$ cat config.mk
export PLATFORM = asap7
export DESIGN_NAME = immunity_frame_ctrl_flat
export DESIGN_NICKNAME = d
export VERILOG_FILES = /design/src/rtl/battle_pkg.sv /design/src/rtl/immunity_frame_ctrl_if.sv /design/src/rtl/frame_countdown.sv /design/src/rtl/immunity_frame_ctrl.sv /design/src/flat_wrapper.sv
export SDC_FILE = /design/constraint.sdc
export NUM_CORES = 1
export LEC_CHECK = 0
export BUFFER_PORTS_ARGS = -buffer_cell BUFx3_ASAP7_75t_R
export CAP_MARGIN = 20
export CORE_MARGIN = 1
export CORE_UTILIZATION = 45
export CORNER = BC
export CTS_CLUSTER_SIZE = 25
export DETAILED_ROUTE_END_ITERATION = 12
export PLACE_DENSITY_LB_ADDON = 0.3
export SKIP_CTS_REPAIR_TIMING = 1
export SLEW_MARGIN = 15
export SYNTH_ARGS = -nofsm -noshare
export SYNTH_HDL_FRONTEND = slang
export SYNTH_SLANG_ARGS = --single-unit
$ cat constraint.sdc
# times in ps, capacitances in fF
create_clock -name clk -period 315 [get_ports clk]
set_input_delay 31.5 -clock clk [delete_from_list [all_inputs] [get_ports clk]]
set_output_delay 31.5 -clock clk [all_outputs]
set_load 5 [all_outputs]
$ cat src/rtl/battle_pkg.sv
// battle_pkg: shared types and sprite geometry for the tank battle pixel pipeline
package battle_pkg;
  typedef enum logic [1:0] {IDLE, ACTIVE, EXPIRING} immunity_state_t;
  typedef logic [10:0] coord_t;
  localparam int OBJECT_W = 25;
  localparam int OBJECT_H = 25;
endpackage

$ cat src/rtl/immunity_frame_ctrl_if.sv
// immunity_frame_ctrl_if: scan position, frame events and rectangle outputs of the immunity shield
interface immunity_frame_ctrl_if;
  import battle_pkg::*;
  coord_t pixelX;
  coord_t pixelY;
  logic startOfFrame;
  coord_t topLeftX;
  coord_t topLeftY;
  logic activate;
  logic cancel;
  coord_t offsetX;
  coord_t offsetY;
  logic InsideRectangle;
  logic immunityActive;
  modport master (
    output pixelX, pixelY, startOfFrame, topLeftX, topLeftY, activate, cancel,
    input offsetX, offsetY, InsideRectangle, immunityActive
  );
  modport slave (
    input pixelX, pixelY, startOfFrame, topLeftX, topLeftY, activate, cancel,
    output offsetX, offsetY, InsideRectangle, immunityActive
  );
endinterface

$ cat src/rtl/frame_countdown.sv
// frame_countdown: loadable down-counter that saturates at zero
module frame_countdown #(
  parameter int W = 10
) (
  input  logic         clk,
  input  logic         resetN,
  input  logic         clear,
  input  logic         load,
  input  logic         dec,
  input  logic [W-1:0] load_value,
  output logic [W-1:0] count,
  output logic         zero
);
  assign zero = count == '0;
  always_ff @(posedge clk or negedge resetN)
    if (!resetN) count <= '0;
    else if (clear) count <= '0;
    else if (load) count <= load_value;
    else if (dec && !zero) count <= count - W'(1);
endmodule

$ cat src/rtl/immunity_frame_ctrl.sv
// immunity_frame_ctrl: immunity shield lifetime, blink and frame-stable hit test
module immunity_frame_ctrl
  import battle_pkg::*;
#(
  parameter int OBJECT_WIDTH_X    = OBJECT_W,
  parameter int OBJECT_HEIGHT_Y   = OBJECT_H,
  parameter int DURATION_FRAMES   = 300,
  parameter int BLINK_FRAMES      = 90,
  parameter int BLINK_HALF_PERIOD = 8
) (
  input logic clk,
  input logic resetN,
  immunity_frame_ctrl_if.slave bus
);
  localparam int BW = $clog2(BLINK_HALF_PERIOD) + 1;
  immunity_state_t state, next;
  logic [9:0] frame_cnt, dec_val;
  logic cnt_zero, live, tick, visible, hit_x, hit_y, show;
  logic [BW-1:0] blink_cnt;
  coord_t latch_x, latch_y;
  frame_countdown #(.W(10)) u_cnt (
    .clk(clk),
    .resetN(resetN),
    .clear(bus.cancel),
    .load(bus.activate),
    .dec(tick && !bus.activate),
    .load_value(10'(DURATION_FRAMES)),
    .count(frame_cnt),
    .zero(cnt_zero)
  );
  always_comb begin
    live = state != IDLE;
    tick = bus.startOfFrame && live;
    dec_val = frame_cnt - {9'b0, !cnt_zero};
    next = bus.cancel ? IDLE :
           bus.activate ? ACTIVE :
           (tick && dec_val == '0) ? IDLE :
           (tick && state == ACTIVE && dec_val == 10'(BLINK_FRAMES)) ? EXPIRING : state;
    visible = state == ACTIVE || (state == EXPIRING && !blink_cnt[BW-1]);
    hit_x = {1'b0, bus.pixelX} >= {1'b0, latch_x} && {1'b0, bus.pixelX} < {1'b0, latch_x} + 12'(OBJECT_WIDTH_X);
    hit_y = {1'b0, bus.pixelY} >= {1'b0, latch_y} && {1'b0, bus.pixelY} < {1'b0, latch_y} + 12'(OBJECT_HEIGHT_Y);
    show = hit_x && hit_y && visible;
  end
  always_ff @(posedge clk or negedge resetN)
    if (!resetN) state <= IDLE;
    else state <= next;
  // Position only moves at frame start (or on activation) so a frame never tears.
  always_ff @(posedge clk or negedge resetN)
    if (!resetN) begin
      latch_x <= '0;
      latch_y <= '0;
    end else if (bus.startOfFrame || bus.activate) begin
      latch_x <= bus.topLeftX;
      latch_y <= bus.topLeftY;
    end
  always_ff @(posedge clk or negedge resetN)
    if (!resetN) blink_cnt <= '0;
    else if (next == EXPIRING && state != EXPIRING) blink_cnt <= '0;
    else if (state == EXPIRING && tick) blink_cnt <= blink_cnt + BW'(1);
  always_ff @(posedge clk or negedge resetN)
    if (!resetN) begin
      bus.InsideRectangle <= 1'b0;
      bus.offsetX <= '0;
      bus.offsetY <= '0;
      bus.immunityActive <= 1'b0;
    end else begin
      bus.InsideRectangle <= show;
      bus.offsetX <= show ? bus.pixelX - latch_x : '0;
      bus.offsetY <= show ? bus.pixelY - latch_y : '0;
      bus.immunityActive <= next != IDLE;
    end
endmodule

$ cat src/flat_wrapper.sv
// flat-port wrapper written by rule: the top's interface ports become plain ports
module immunity_frame_ctrl_flat import battle_pkg::*;
#(
  parameter int OBJECT_WIDTH_X    = OBJECT_W,
  parameter int OBJECT_HEIGHT_Y   = OBJECT_H,
  parameter int DURATION_FRAMES   = 300,
  parameter int BLINK_FRAMES      = 90,
  parameter int BLINK_HALF_PERIOD = 8
)
  (clk, resetN, bus_pixelX, bus_pixelY, bus_startOfFrame, bus_topLeftX, bus_topLeftY, bus_activate, bus_cancel, bus_offsetX, bus_offsetY, bus_InsideRectangle, bus_immunityActive);
  immunity_frame_ctrl_if bus_i ();
  input logic clk;
  input logic resetN;
  input wire logic [$bits(bus_i.pixelX)-1:0] bus_pixelX;
  input wire logic [$bits(bus_i.pixelY)-1:0] bus_pixelY;
  input wire logic [$bits(bus_i.startOfFrame)-1:0] bus_startOfFrame;
  input wire logic [$bits(bus_i.topLeftX)-1:0] bus_topLeftX;
  input wire logic [$bits(bus_i.topLeftY)-1:0] bus_topLeftY;
  input wire logic [$bits(bus_i.activate)-1:0] bus_activate;
  input wire logic [$bits(bus_i.cancel)-1:0] bus_cancel;
  output wire logic [$bits(bus_i.offsetX)-1:0] bus_offsetX;
  output wire logic [$bits(bus_i.offsetY)-1:0] bus_offsetY;
  output wire logic [$bits(bus_i.InsideRectangle)-1:0] bus_InsideRectangle;
  output wire logic [$bits(bus_i.immunityActive)-1:0] bus_immunityActive;
  assign bus_i.pixelX = bus_pixelX;
  assign bus_i.pixelY = bus_pixelY;
  assign bus_i.startOfFrame = bus_startOfFrame;
  assign bus_i.topLeftX = bus_topLeftX;
  assign bus_i.topLeftY = bus_topLeftY;
  assign bus_i.activate = bus_activate;
  assign bus_i.cancel = bus_cancel;
  assign bus_offsetX = bus_i.offsetX;
  assign bus_offsetY = bus_i.offsetY;
  assign bus_InsideRectangle = bus_i.InsideRectangle;
  assign bus_immunityActive = bus_i.immunityActive;
  immunity_frame_ctrl #(.OBJECT_WIDTH_X(OBJECT_WIDTH_X), .OBJECT_HEIGHT_Y(OBJECT_HEIGHT_Y), .DURATION_FRAMES(DURATION_FRAMES), .BLINK_FRAMES(BLINK_FRAMES), .BLINK_HALF_PERIOD(BLINK_HALF_PERIOD)) u_core (.clk(clk), .resetN(resetN), .bus(bus_i));
endmodule
==> Word-level counts from Yosys, hierarchy flattened <==
Cells that the tools add are included.
W data, S select, Z words.
{ "totals": {"out_inout_bits": 24, "regBits": 62} }
{ "classes": {"n_reduce_logical": 24, "n_eq_ne": 5, "muxes": 11, "order_cmp": 4, "addsub": 7} }
{ "ops": {"columns": ["operator", "n"], "rows": [
  ["$mux W10", 3],
  ["$add A11 B5 Y12 const B", 2],
  ["$lt A11 B12 Y1", 2],
  ["$ge A11 B11 Y1", 2],
  ["$mux W11", 2],
  ["$sub A11 B11 Y11", 2],
  ["$logic_not A10 Y1", 2],
  ["$logic_and A1 B1 Y1", 13],
  ["$eq A10 B7 Y1 const B", 1],
  ["$sub A10 B1 Y10", 1],
  ["$sub A10 B1 Y10 const B", 1],
  ["$mux W2", 4],
  ["$mux W4", 2],
  ["$reduce_bool A2 Y1", 3],
  ["$add A4 B1 Y4 const B", 1],
  ["$eq A2 B2 Y1 const B", 2],
  ["$logic_not A1 Y1", 3],
  ["$reduce_bool A3 Y1", 1],
  ["$eq A2 B1 Y1 const B", 1],
  ["$logic_or A1 B1 Y1", 2],
  ["$ne A2 B2 Y1 const B", 1]
]} }

==> Logic depth before layout (Yosys ltp) <==
Gate-level depths: netlist of the first run.
{ "logic_depth": {"ltp_word": 12, "depth_mapped": 14} }

==> By module <==
Synthesis of the first run repeated with hierarchy kept, for this count alone.
{ "unflattened": {"cells_unflattened": 435, "hier_area_um2": 56.614} }
{ "modules_own_cells": {"columns": ["mod", "seq_area_each_um2", "n_inst", "cells_each", "area_per_inst_um2"], "rows": [
  ["immunity_frame_ctrl", 15.163, 1, 357, 46.350],
  ["frame_countdown", 3.791, 1, 78, 10.264]
]} }

==> Least setup slack after synthesis of the first run <==
Ideal clock, no wire load.
{ "synth_path": {"path_type": "register -> register", "from": "register u_core.latch_y[0]", "to": "register u_core.bus.offsetX[2] (netlist name)", "stages_incl_launch_ff": 15, "period_less_slack_ps": 310.5, "setup_ps": 15.1, "t_required_ps": 299.9, "slack_ps": 4.5, "path_buffers": 2, "arrival_time_ps": 295.4, "cell_sequence": "DFFASRHQNx1 > BUFx2 > NOR2x1 > FAx1 > MAJx2 > MAJx2 > INVx1 > FAx1 > MAJx2 > AO21x1 > OA21x2 > OR4x1 > AND4x1 > BUFx2 > AND5x1"} }
{ "synth_between": {"elab_chain_len": 6, "elab_cells_between_ends": 7, "cone_classes": "add/sub: 1; order compare: 2; mux: 1; reduce/logical: 3"} }
{ "synth_rtl": {"columns": ["element", "line", "text"], "rows": [
  ["start, declared", "immunity_frame_ctrl.sv:20", "coord_t latch_x, latch_y;"],
  ["start signal, assigned", "immunity_frame_ctrl.sv:54", "latch_y <= bus.topLeftY;"],
  ["$add A11 B5 Y12", "immunity_frame_ctrl.sv:41", "hit_y = {1'b0, bus.pixelY} >= {1'b0, latch_y} && {1'b0, bus.pixelY} < {1'b0, latch_y} + 12'(OBJECT_HEIGHT_Y);"],
  ["$lt A11 B12 Y1", "immunity_frame_ctrl.sv:41", null],
  ["$logic_and A1 B1 Y1 *", "immunity_frame_ctrl.sv:41", null],
  ["$logic_and A1 B1 Y1 * (2 in series)", "immunity_frame_ctrl.sv:42", "show = hit_x && hit_y && visible;"],
  ["$mux W11 *", "immunity_frame_ctrl.sv:68", "bus.offsetX <= show ? bus.pixelX - latch_x : '0;"]
]} }
Every way passes the cells marked *; elsewhere a longest branch is shown, timed or not.
A chain may end at the register's enable or synchronous reset.

==> Worst setup path after layout of the first run <==
{ "layout_path": {"from": "register u_core.latch_y[0]", "to": "register u_core.bus.offsetX[3] (netlist name)"} }
{ "layout_between": {"elab_chain_len": 6, "elab_cells_between_ends": 7, "cone_classes": "add/sub: 1; order compare: 2; mux: 1; reduce/logical: 3"} }
{ "layout_rtl": {"columns": ["element", "line"], "rows": [
  ["$add A11 B5 Y12", "immunity_frame_ctrl.sv:41"],
  ["$lt A11 B12 Y1", "immunity_frame_ctrl.sv:41"],
  ["$logic_and A1 B1 Y1 *", "immunity_frame_ctrl.sv:41"],
  ["$logic_and A1 B1 Y1 * (2 in series)", "immunity_frame_ctrl.sv:42"],
  ["$mux W11 *", "immunity_frame_ctrl.sv:68"]
]} }
Marks and branches as above.

==> flow_summary.toml, run 1 <==
[outcome]
outcome = "complete, no violations"

[cells_and_area]
final_layout_size_suffix_gt1_share_pct = 38.56
post-route-util_pct = 55.06
final_nets = 582
synthToLayoutAreaGrowth_pct = 18.38
insertedDiodeCount = 0

[sta]
setup_tns_ps = 0
finalSetupViolations = 0
rsz0062_at_grt = "no"
hold_violations = 0
fin_crit_ps = 305.1
worst_pin_slew_ps = 115.1
final_max_slew_viol_count = 0
fin_skew_ps = 3.352
max_freq_ghz = 3.277
max_slew_margin_pct = 64.03
finalCritPeriodShare_pct = 96.87

[routing]
wl_per_cell_microns = 1.673
drt-vias-per-instance = 6.527
ant_nets = 0
vias = 3975
wl_m4_microns = 77
wl_m2_microns = 377
wl_m3_microns = 518
drt_wl_total_microns = 1019
first_iter_violations = 119
remaining_drc_errors = 0
drtPass1Iterations = 4

[critical_path]
timing.rr.start = "u_core.latch_y[0]$_DFFE_PN0P_"
r2r_setup_slack_ps = 10
cp_common_cell = "MAJx2"
crit_family = "adder cells"
crit_chain = "NOR2x1 -> FAx1 -> MAJx2 -> MAJx2 -> INVx1 -> FAx1 -> MAJx2 -> AO21x1 -> OA21x2 -> OR4x1 -> AND4x1 -> AND5x1"
arrival_ps = 336
critPathMaxFanout = 11
crit_type = "reg2reg"
crit_path_start_kind = "flip-flop"
max_stage_delay_ps = 46
rr_endpoint = "u_core.bus.offsetX[3]$_DFF_PN0_"
slowest_stage = "DFFASRHQNx1"
reg2reg_depth = 12
crit_buf_inv = 1
endpoint_kind = "flip-flop"
cp.required_ps = 345

[place]
gp_congestion = 0.5155
io_buffers = 60
dpl.hpwl_microns = 803.8

[yosys]
ys_ff_latch = 50
async_flop_share_pct = 100.0
yosys_warnings = 1
ys_types = 43
ys_seq_area_share_pct = 34.08
synth_area_leader_cell = "DFFASRHQNx1"
synthFlopType = "DFFASRHQNx1"
netlist_area_sq_um = 55.61
avgSynthCellArea_sq_um = 0.1353
yosys-top-cells-count = "DFFASRHQNx1, INVx1, AO21x1"
syn_inst = 411
synth_top_cell_area_share_pct = 34.08
synthTopCellsByArea = "DFFASRHQNx1, AO21x1, NOR2x1, BUFx2, XOR2x2"

[floorplanning]
die_x_microns = 13.12
core_sq_um = 119.6
rows = 40
start_util_pct = 46.51
dieArea_sq_um = 172.0
io_pins = 73
die_y_microns = 13.12

[global_route]
grt_pass1_vias = 3774
grt_usage_pct = 7.250
grt_first_pass_wirelength_microns = 1690
grt_max_degree = 51
overflow = 0

[power_and_ir_drop]
leakage_nw = 33.92
power_density_nw_per_um2 = 9100
combPwrFrac_pct = 39.5
intPower_w = 0.0003868
pwr-share-seq_pct = 34.5
netSwitchingFraction_pct = 35.42
p_switching_w = 0.0002122
clockPowerShare_pct = 25.9
peakVddDrop_mv = 4.116

[clock_tree]
path_clk_slew_ps = 21
clock_path_buffers = 2
cts_inserted_buffers = 5
cts_tree = "built"
clockRootBuffer = "BUFx4"
htree_levels = 2
cts_sinks = 50
insertion_delay_ps = 44

[run]
drv_cap = 0

[worst_hold_path]
hold_class = "in2async"
[cells by family (layout without fill, tap and decap cells)]
logic type      count (synthesis)  count (layout)  share of synthesized area, %
simple gates                  116             116                         20.27
compound gates                111             111                         23.47
buf+inv                        90             148                         9.937
flops                          50              50                         34.08
xor+xnor                       29              29                         8.364
fa+ha+maj                      13              13                         3.723
other cells                     2              62                        0.1573
[through the flow]
step / instances / hold WS, ps / setup WS, ps / total power [W] / area (sq um)
global placement: 579 / 45.33 / 18.65 / 0.0004405 / 63.23
floorplan: 471 / 14.60 / 4.507 / 0.0004090 / 58.23
finish: 609 / 0.08626 / 9.871 / 0.0005990 / 65.83
detailed placement: 579 / 45.43 / 13.72 / 0.0004426 / 63.23
CTS: 587 / -4.060 / 10.50 / 0.0005952 / 64.22
global route: 609 / 2.819 / 0.1195 / 0.0006198 / 65.83
[power by group through the flow]
stage | registers (W) | clock network [W] | logic, W
final | 0.000207 | 0.000155 | 0.000237
after global routing | 0.000209 | 0.000163 | 0.000248
after CTS | 0.000207 | 0.000157 | 0.000231
after detailed placement | 0.000212 | 0 | 0.000230
after global placement | 0.000212 | 0 | 0.000229
after floorplan | 0.000201 | 0 | 0.000208
[layer usage]
layer	vias up	part of all wire, %	GRT usage, %
M7	-	0	0
M6	0	0	0
M5	0	4.5	2.307
M4	44	7.6	2.441
M3	202	51	15.07
M2	2154	37	15.52
M1	1575	-	-
[final cells by class]
cell class,count,area [sq um]
fill,651,53.73
multi-input combinational,269,31.04
sequential,50,18.95
timing repair buffer,90,7.611
tie,62,2.712
tap,80,2.333
inverter,50,2.187
clock buffer,8,0.9914
[cells in the final DEF (no fill, tap or decap), drive strengths merged, types with 4 or more instances in the layout]
master      n
AND5       14
AND4       10
AO221       4
OA211      13
AND3       16
TIELO      12
OA21       15
XNOR2      14
OA31        4
XOR2       15
AO21       44
FA          5
OR4         6
DFFASRHQN  50
INV        50
AND2       18
OR3         4
OAI21       7
BUF        98
AO22        4
OR2         7
MAJ         8
AOI211      4
NOR2       33
TIEHI      50
NAND2       4
[registers in the layout (all words and copies together) (netlist names)]
signal	flops
u_core.latch_x	11
u_core.bus.immunityActive	1
u_core.bus.offsetY	5
u_core.bus.InsideRectangle	1
u_core.u_cnt.count	10
u_core.latch_y	11
u_core.bus.offsetX	5
u_core.blink_cnt	4
u_core.state	2
[worst max-delay path by stage]
stage,from,end,depth (start not counted)
floorplan,u_core.latch_y[0]$_DFFE_PN0P_,u_core.bus.offsetX[2]$_DFF_PN0_,14
global placement,bus_pixelY[0],u_core.bus.offsetX[0]$_DFF_PN0_,13
detailed placement,bus_pixelY[0],u_core.bus.offsetX[3]$_DFF_PN0_,13
CTS,u_core.latch_y[0]$_DFFE_PN0P_,u_core.bus.offsetX[3]$_DFF_PN0_,12
global route,u_core.latch_y[0]$_DFFE_PN0P_,u_core.bus.offsetX[0]$_DFF_PN0_,12
finish,u_core.latch_y[0]$_DFFE_PN0P_,u_core.bus.offsetX[3]$_DFF_PN0_,12
No activity file was read; power rests on OpenSTA's default activity.
==> run 2, diff against run 1 <==
Settings changed: SETUP_SLACK_MARGIN set to 20.0.
==> flow_summary.toml, run 2 (synthesis gave the netlist of run 1 again) <==
[outcome]
outcome = "finished, violations left"
violations = "negative hold slack"

[cells_and_area]
post-route-util_pct = 54.96
final_layout_size_suffix_gt1_share_pct = 39.13
final_nets = 583
seqCellArea_sq_um = 18.95
mostFrequentLayoutCell = "BUFx3"
synthToLayoutAreaGrowth_pct = 18.17
reg_top3 = "u_core.latch_x x11, u_core.latch_y x11, u_core.u_cnt.count x10"
layout_common_cells = "BUFx3, DFFASRHQNx1, TIEHIx1"
insertedDiodeCount = 0
multiInputGateArea_sq_um = 31.23
nFillCells = 621

[global_route]
grt_pass1_vias = 3615
grt_first_pass_wirelength_microns = 1653
overflow = 0
grt_usage_pct = 7.199
grt_max_degree = 51

[run]
drv_cap = 0

[critical_path]
arrival_ps = 320
max_stage_delay_ps = 50
critPathMaxFanout = 6
crit_family = "adder cells"
crit_type = "reg2reg"
crit_buf_inv = 1
endpoint_kind = "flip-flop"
cp.required_ps = 346
crit_chain = "NOR2x2 -> FAx1 -> MAJx2 -> MAJx2 -> INVx2 -> FAx1 -> MAJx2 -> AO21x1 -> OA21x2 -> OR4x1 -> AND4x2 -> AND5x1"
cp_common_cell = "MAJx2"
crit_path_start_kind = "flip-flop"
slowest_stage = "DFFASRHQNx1"

[floorplanning]
dieArea_sq_um = 172.0
rows = 40
start_util_pct = 46.51
die_y_microns = 13.12
core_sq_um = 119.6
die_x_microns = 13.12
io_pins = 73

[sta]
fin_crit_ps = 288.9
max_slew_margin_pct = 62.03
finalSetupViolations = 0
worst_pin_slew_ps = 121.5
max_freq_ghz = 3.462
hold_violations = 11
final_max_slew_viol_count = 0
setup_tns_ps = 0
rsz0062_at_grt = "yes"
whs_ps = -1.443
fin_ws_ps = 26.12
finalCritPeriodShare_pct = 91.71
fin_skew_ps = 3.686

[place]
io_buffers = 60
gp_congestion = 0.5249
place_ws_ps = 14.44
dpl.hpwl_microns = 788.8

[routing]
wl_per_cell_microns = 1.683
first_iter_violations = 75
drt-vias-per-instance = 6.548
wl_m2_microns = 400
wl_m3_microns = 506
drt_wl_total_microns = 1025
drtPass1Iterations = 4
ant_nets = 0
top_layer = "M5"
vias = 3988
wl_m4_microns = 77
remaining_drc_errors = 0

[worst_hold_path]
hold_class = "in2async"

[power_and_ir_drop]
leakage_nw = 33.81
peakVddDrop_mv = 4.691
power_density_nw_per_um2 = 8651

[clock_tree]
cts_sinks = 50
insertion_delay_ps = 46
path_clk_slew_ps = 21
htree_levels = 2
cts_inserted_buffers = 5
clockRootBuffer = "BUFx4"
clock_path_buffers = 2
cts_tree = "built"
[run 2: changes by cell type in the layout (fill, tap and decap cells not counted), sizes merged]
cell | previous run | this run
BUF | 98 | 96
INV | 50 | 51
AND4 | 10 | 11
[run 2: per-stage QoR]
stage	total power [W]	cells	instance area [sq um]
finish	0.0005685	609	65.71
detailed placement	0.0004418	577	63.13
floorplan	0.0004100	471	58.35
global route	0.0005893	609	65.71
CTS	0.0005634	584	63.80
global placement	0.0004399	577	63.13
[run 2: path summary, 6_finish.rpt]
check,start,to,slack (ps),cells after the start
max,u_core.latch_y[0]$_DFFE_PN0P_,u_core.bus.offsetX[2]$_DFF_PN0_,26,12
min,resetN,u_core.u_cnt.count[8]$_DFFE_PN0P_,-1,1
max reg2reg,u_core.latch_y[0]$_DFFE_PN0P_,u_core.bus.offsetX[2]$_DFF_PN0_,26,12
min reg2reg,u_core.blink_cnt[3]$_DFFE_PN0P_,u_core.blink_cnt[3]$_DFFE_PN0P_,53,2
max in group asynchronous,resetN,u_core.latch_y[0]$_DFFE_PN0P_,285,1
min in group clk,bus_cancel,u_core.state[1]$_DFF_PN0_,3,3
[run 2: final cells by class]
cell class / count / share of cell area [%]
Multi-Input combinational cell: 270 / 47.53
Sequential cell: 50 / 28.84
Timing Repair Buffer: 90 / 11.58
Tie cell: 62 / 4.127
Tap cell: 80 / 3.550
Inverter: 50 / 3.350
Clock buffer: 6 / 0.8875
Clock inverter: 1 / 0.1331
[run 2: per-layer routing]
metal | global-route usage [%] | vias to the layer above
M7 | 0 | -
M4 | 2.825 | 41
M3 | 13.91 | 165
M2 | 16.09 | 2202
M6 | 0 | 0
M5 | 2.540 | 0
M1 | - | 1580
[run 2: where the power goes]
part / leakage, nW / total [W] / internal, W / switching, W
sequential: 5.53 / 0.000209 / 0.000184 / 0.0000250
combinational: 27.8 / 0.000237 / 0.000127 / 0.000111
clock: 0.489 / 0.000122 / 0.0000445 / 0.0000780
==> run 3, diff against run 2 <==
Settings changed: SLEW_MARGIN 15 to 20, SYNTH_HIERARCHICAL set to 1, SYNTH_MINIMUM_KEEP_SIZE set to 0.
==> flow_summary.toml, run 3 <==
[outcome]
outcome = "finished, violations left"
violations = "negative hold slack"

[power_and_ir_drop]
leakage_nw = 36.11
power_density_nw_per_um2 = 9424
power_w = 0.0006446
peakVddDrop_mv = 4.442

[critical_path]
max_stage_delay_ps = 59
slowest_stage = "DFFASRHQNx1"
endpoint_kind = "flip-flop"
cp_common_cell = "FAx1"
crit_buf_inv = 0
crit_family = "simple AND/OR/NAND/NOR gates"
crit_path_start_kind = "flip-flop"
crit_type = "reg2reg"
arrival_ps = 319
critPathMaxFanout = 11
cp.required_ps = 347
crit_chain = "OR2x2 -> FAx1 -> FAx1 -> MAJx2 -> OA21x2 -> OR3x1 -> AO21x1 -> AND4x1 -> OA211x2 -> AND3x2"
r2r_setup_slack_ps = 27

[cells_and_area]
mostFrequentLayoutCell = "BUFx3"
insertedDiodeCount = 0
synthToLayoutAreaGrowth_pct = 20.81
nFillCells = 665
reg_top3 = "u_core/latch_x x11, u_core/latch_y x11, u_core/u_cnt/count x10"
post-route-util_pct = 55.27
design_area_sq_um = 68.39
final_nets = 630
layout_common_cells = "BUFx3, INVx1, AO21x1"
final_layout_size_suffix_gt1_share_pct = 37.85

[floorplanning]
core_sq_um = 123.7
rows = 41
start_util_pct = 45.75
dieArea_sq_um = 174.7
die_y_microns = 13.22
die_x_microns = 13.22
io_pins = 73

[yosys]
ys_ff_latch = 50
ys_seq_area_share_pct = 33.48
synthFlopType = "DFFASRHQNx1"
yosys-top-cells-count = "INVx1, AO21x1, DFFASRHQNx1"
syn_inst = 435
ys_types = 43
async_flop_share_pct = 100.0
netlist_area_sq_um = 56.61
yosysMostFrequentCell = "INVx1"
yosys_warnings = 34
synth_area_leader_cell = "DFFASRHQNx1"
synth_top_cell_area_share_pct = 33.48
avgSynthCellArea_sq_um = 0.1301
synthTopCellsByArea = "DFFASRHQNx1, AO21x1, NOR2x1, INVx1, XOR2x2"

[place]
io_buffers = 60
dpl.hpwl_microns = 858.1
placed_area_sq_um = 65.55
gp_congestion = 0.5313

[global_route]
grt_pass1_vias = 3937
grt_max_degree = 51
grt_first_pass_wirelength_microns = 1813
overflow = 0
grt_usage_pct = 7.829

[clock_tree]
clockRootBuffer = "BUFx4"
cts_sinks = 50
insertion_delay_ps = 45
cts_tree = "built"
htree_levels = 2
cts_inserted_buffers = 5
path_clk_slew_ps = 22
clock_path_buffers = 2

[sta]
hold_violations = 2
fin_skew_ps = 3.186
fin_crit_ps = 287.6
final_max_slew_viol_count = 0
setup_tns_ps = 0
whs_ps = -0.4582
worst_pin_slew_ps = 151.5
finalSetupViolations = 0
max_slew_margin_pct = 52.65
finalCritPeriodShare_pct = 91.29
rsz0062_at_grt = "no"
max_freq_ghz = 3.478

[routing]
vias = 4209
drt_wl_total_microns = 1117
first_iter_violations = 79
ant_nets = 0
remaining_drc_errors = 0
drt-vias-per-instance = 6.397
drtPass1Iterations = 3
wl_per_cell_microns = 1.698

[worst_hold_path]
hold_class = "in2async"

[run]
drv_cap = 0
run 3: stage by stage:
step | cells | setup slack, ps
global placement | 625 | 24.75
CTS | 633 | 19.53
finish | 658 | 27.44
detailed placement | 625 | 22.63
floorplan | 505 | 21.32
global route | 658 | 20.13
run 3: metal layers:
metal  up-vias  part of all wire [%]  GRT usage [%]  wire length (microns)
M7           -                     0              0                      0
M6           0                     0              0                      0
M5           0                   4.1          2.366                     46
M4          48                   6.4          2.215                     71
M3         187                    50          16.46                    557
M2        2307                    40          17.21                    442
M1        1667                     -              -                      -
run 3: cell families after synthesis:
group / synth area share (%)
XOR/XNOR: 7.649
adder cells (fa/ha/maj): 4.481
AND/OR/NAND/NOR: 20.65
AO/OA/AOI/OAI: 24.16
other: 0.2318
buffers and inverters: 9.348
flip-flops: 33.48
run 3: path summary, 6_finish.rpt:
kind / end / start / cells past startpoint
setup / recovery: u_core/bus.offsetY[4]$_DFF_PN0_ / u_core/latch_x[0]$_DFFE_PN0P_ / 10
min in group clk: u_core/state[0]$_DFF_PN0_ / bus_cancel / 3
hold reg to reg: u_core/state[1]$_DFF_PN0_ / u_core/state[1]$_DFF_PN0_ / 1
hold / removal: u_core/u_cnt/count[6]$_DFFE_PN0P_ / resetN / 1
max in group asynchronous: u_core/bus.offsetX[1]$_DFF_PN0_ / resetN / 1
setup reg to reg: u_core/bus.offsetY[4]$_DFF_PN0_ / u_core/latch_x[0]$_DFFE_PN0P_ / 10
run 3: cell type report:
type	count	area (sq um)	area share [%]
flip-flops and latches	50	18.95	27.71
clock buffers	8	0.9914	1.450
well taps	82	2.391	3.496
multi-input cells	290	32.24	47.13
inverters	60	2.654	3.880
tie cells	73	3.193	4.669
repair buffers	95	7.975	11.66
run 3: worst reg2reg max path, stage delays in order, from the launching register on:
cell and delay (ps):
DFFASRHQNx1 59, OR2x2 24, FAx1 17, FAx1 34, MAJx2 23, OA21x2 15
OR3x1 12, AO21x1 14, AND4x1 21, OA211x2 32, AND3x2 26
run 3: power by group:
part           internal, W  switching [W]  total [W]  leakage, nW
Sequential        0.000188      0.0000230   0.000211         5.54
Clock            0.0000779      0.0000781   0.000156        0.805
Combinational     0.000147       0.000130   0.000277         29.8
Total             0.000414       0.000231   0.000645         36.1
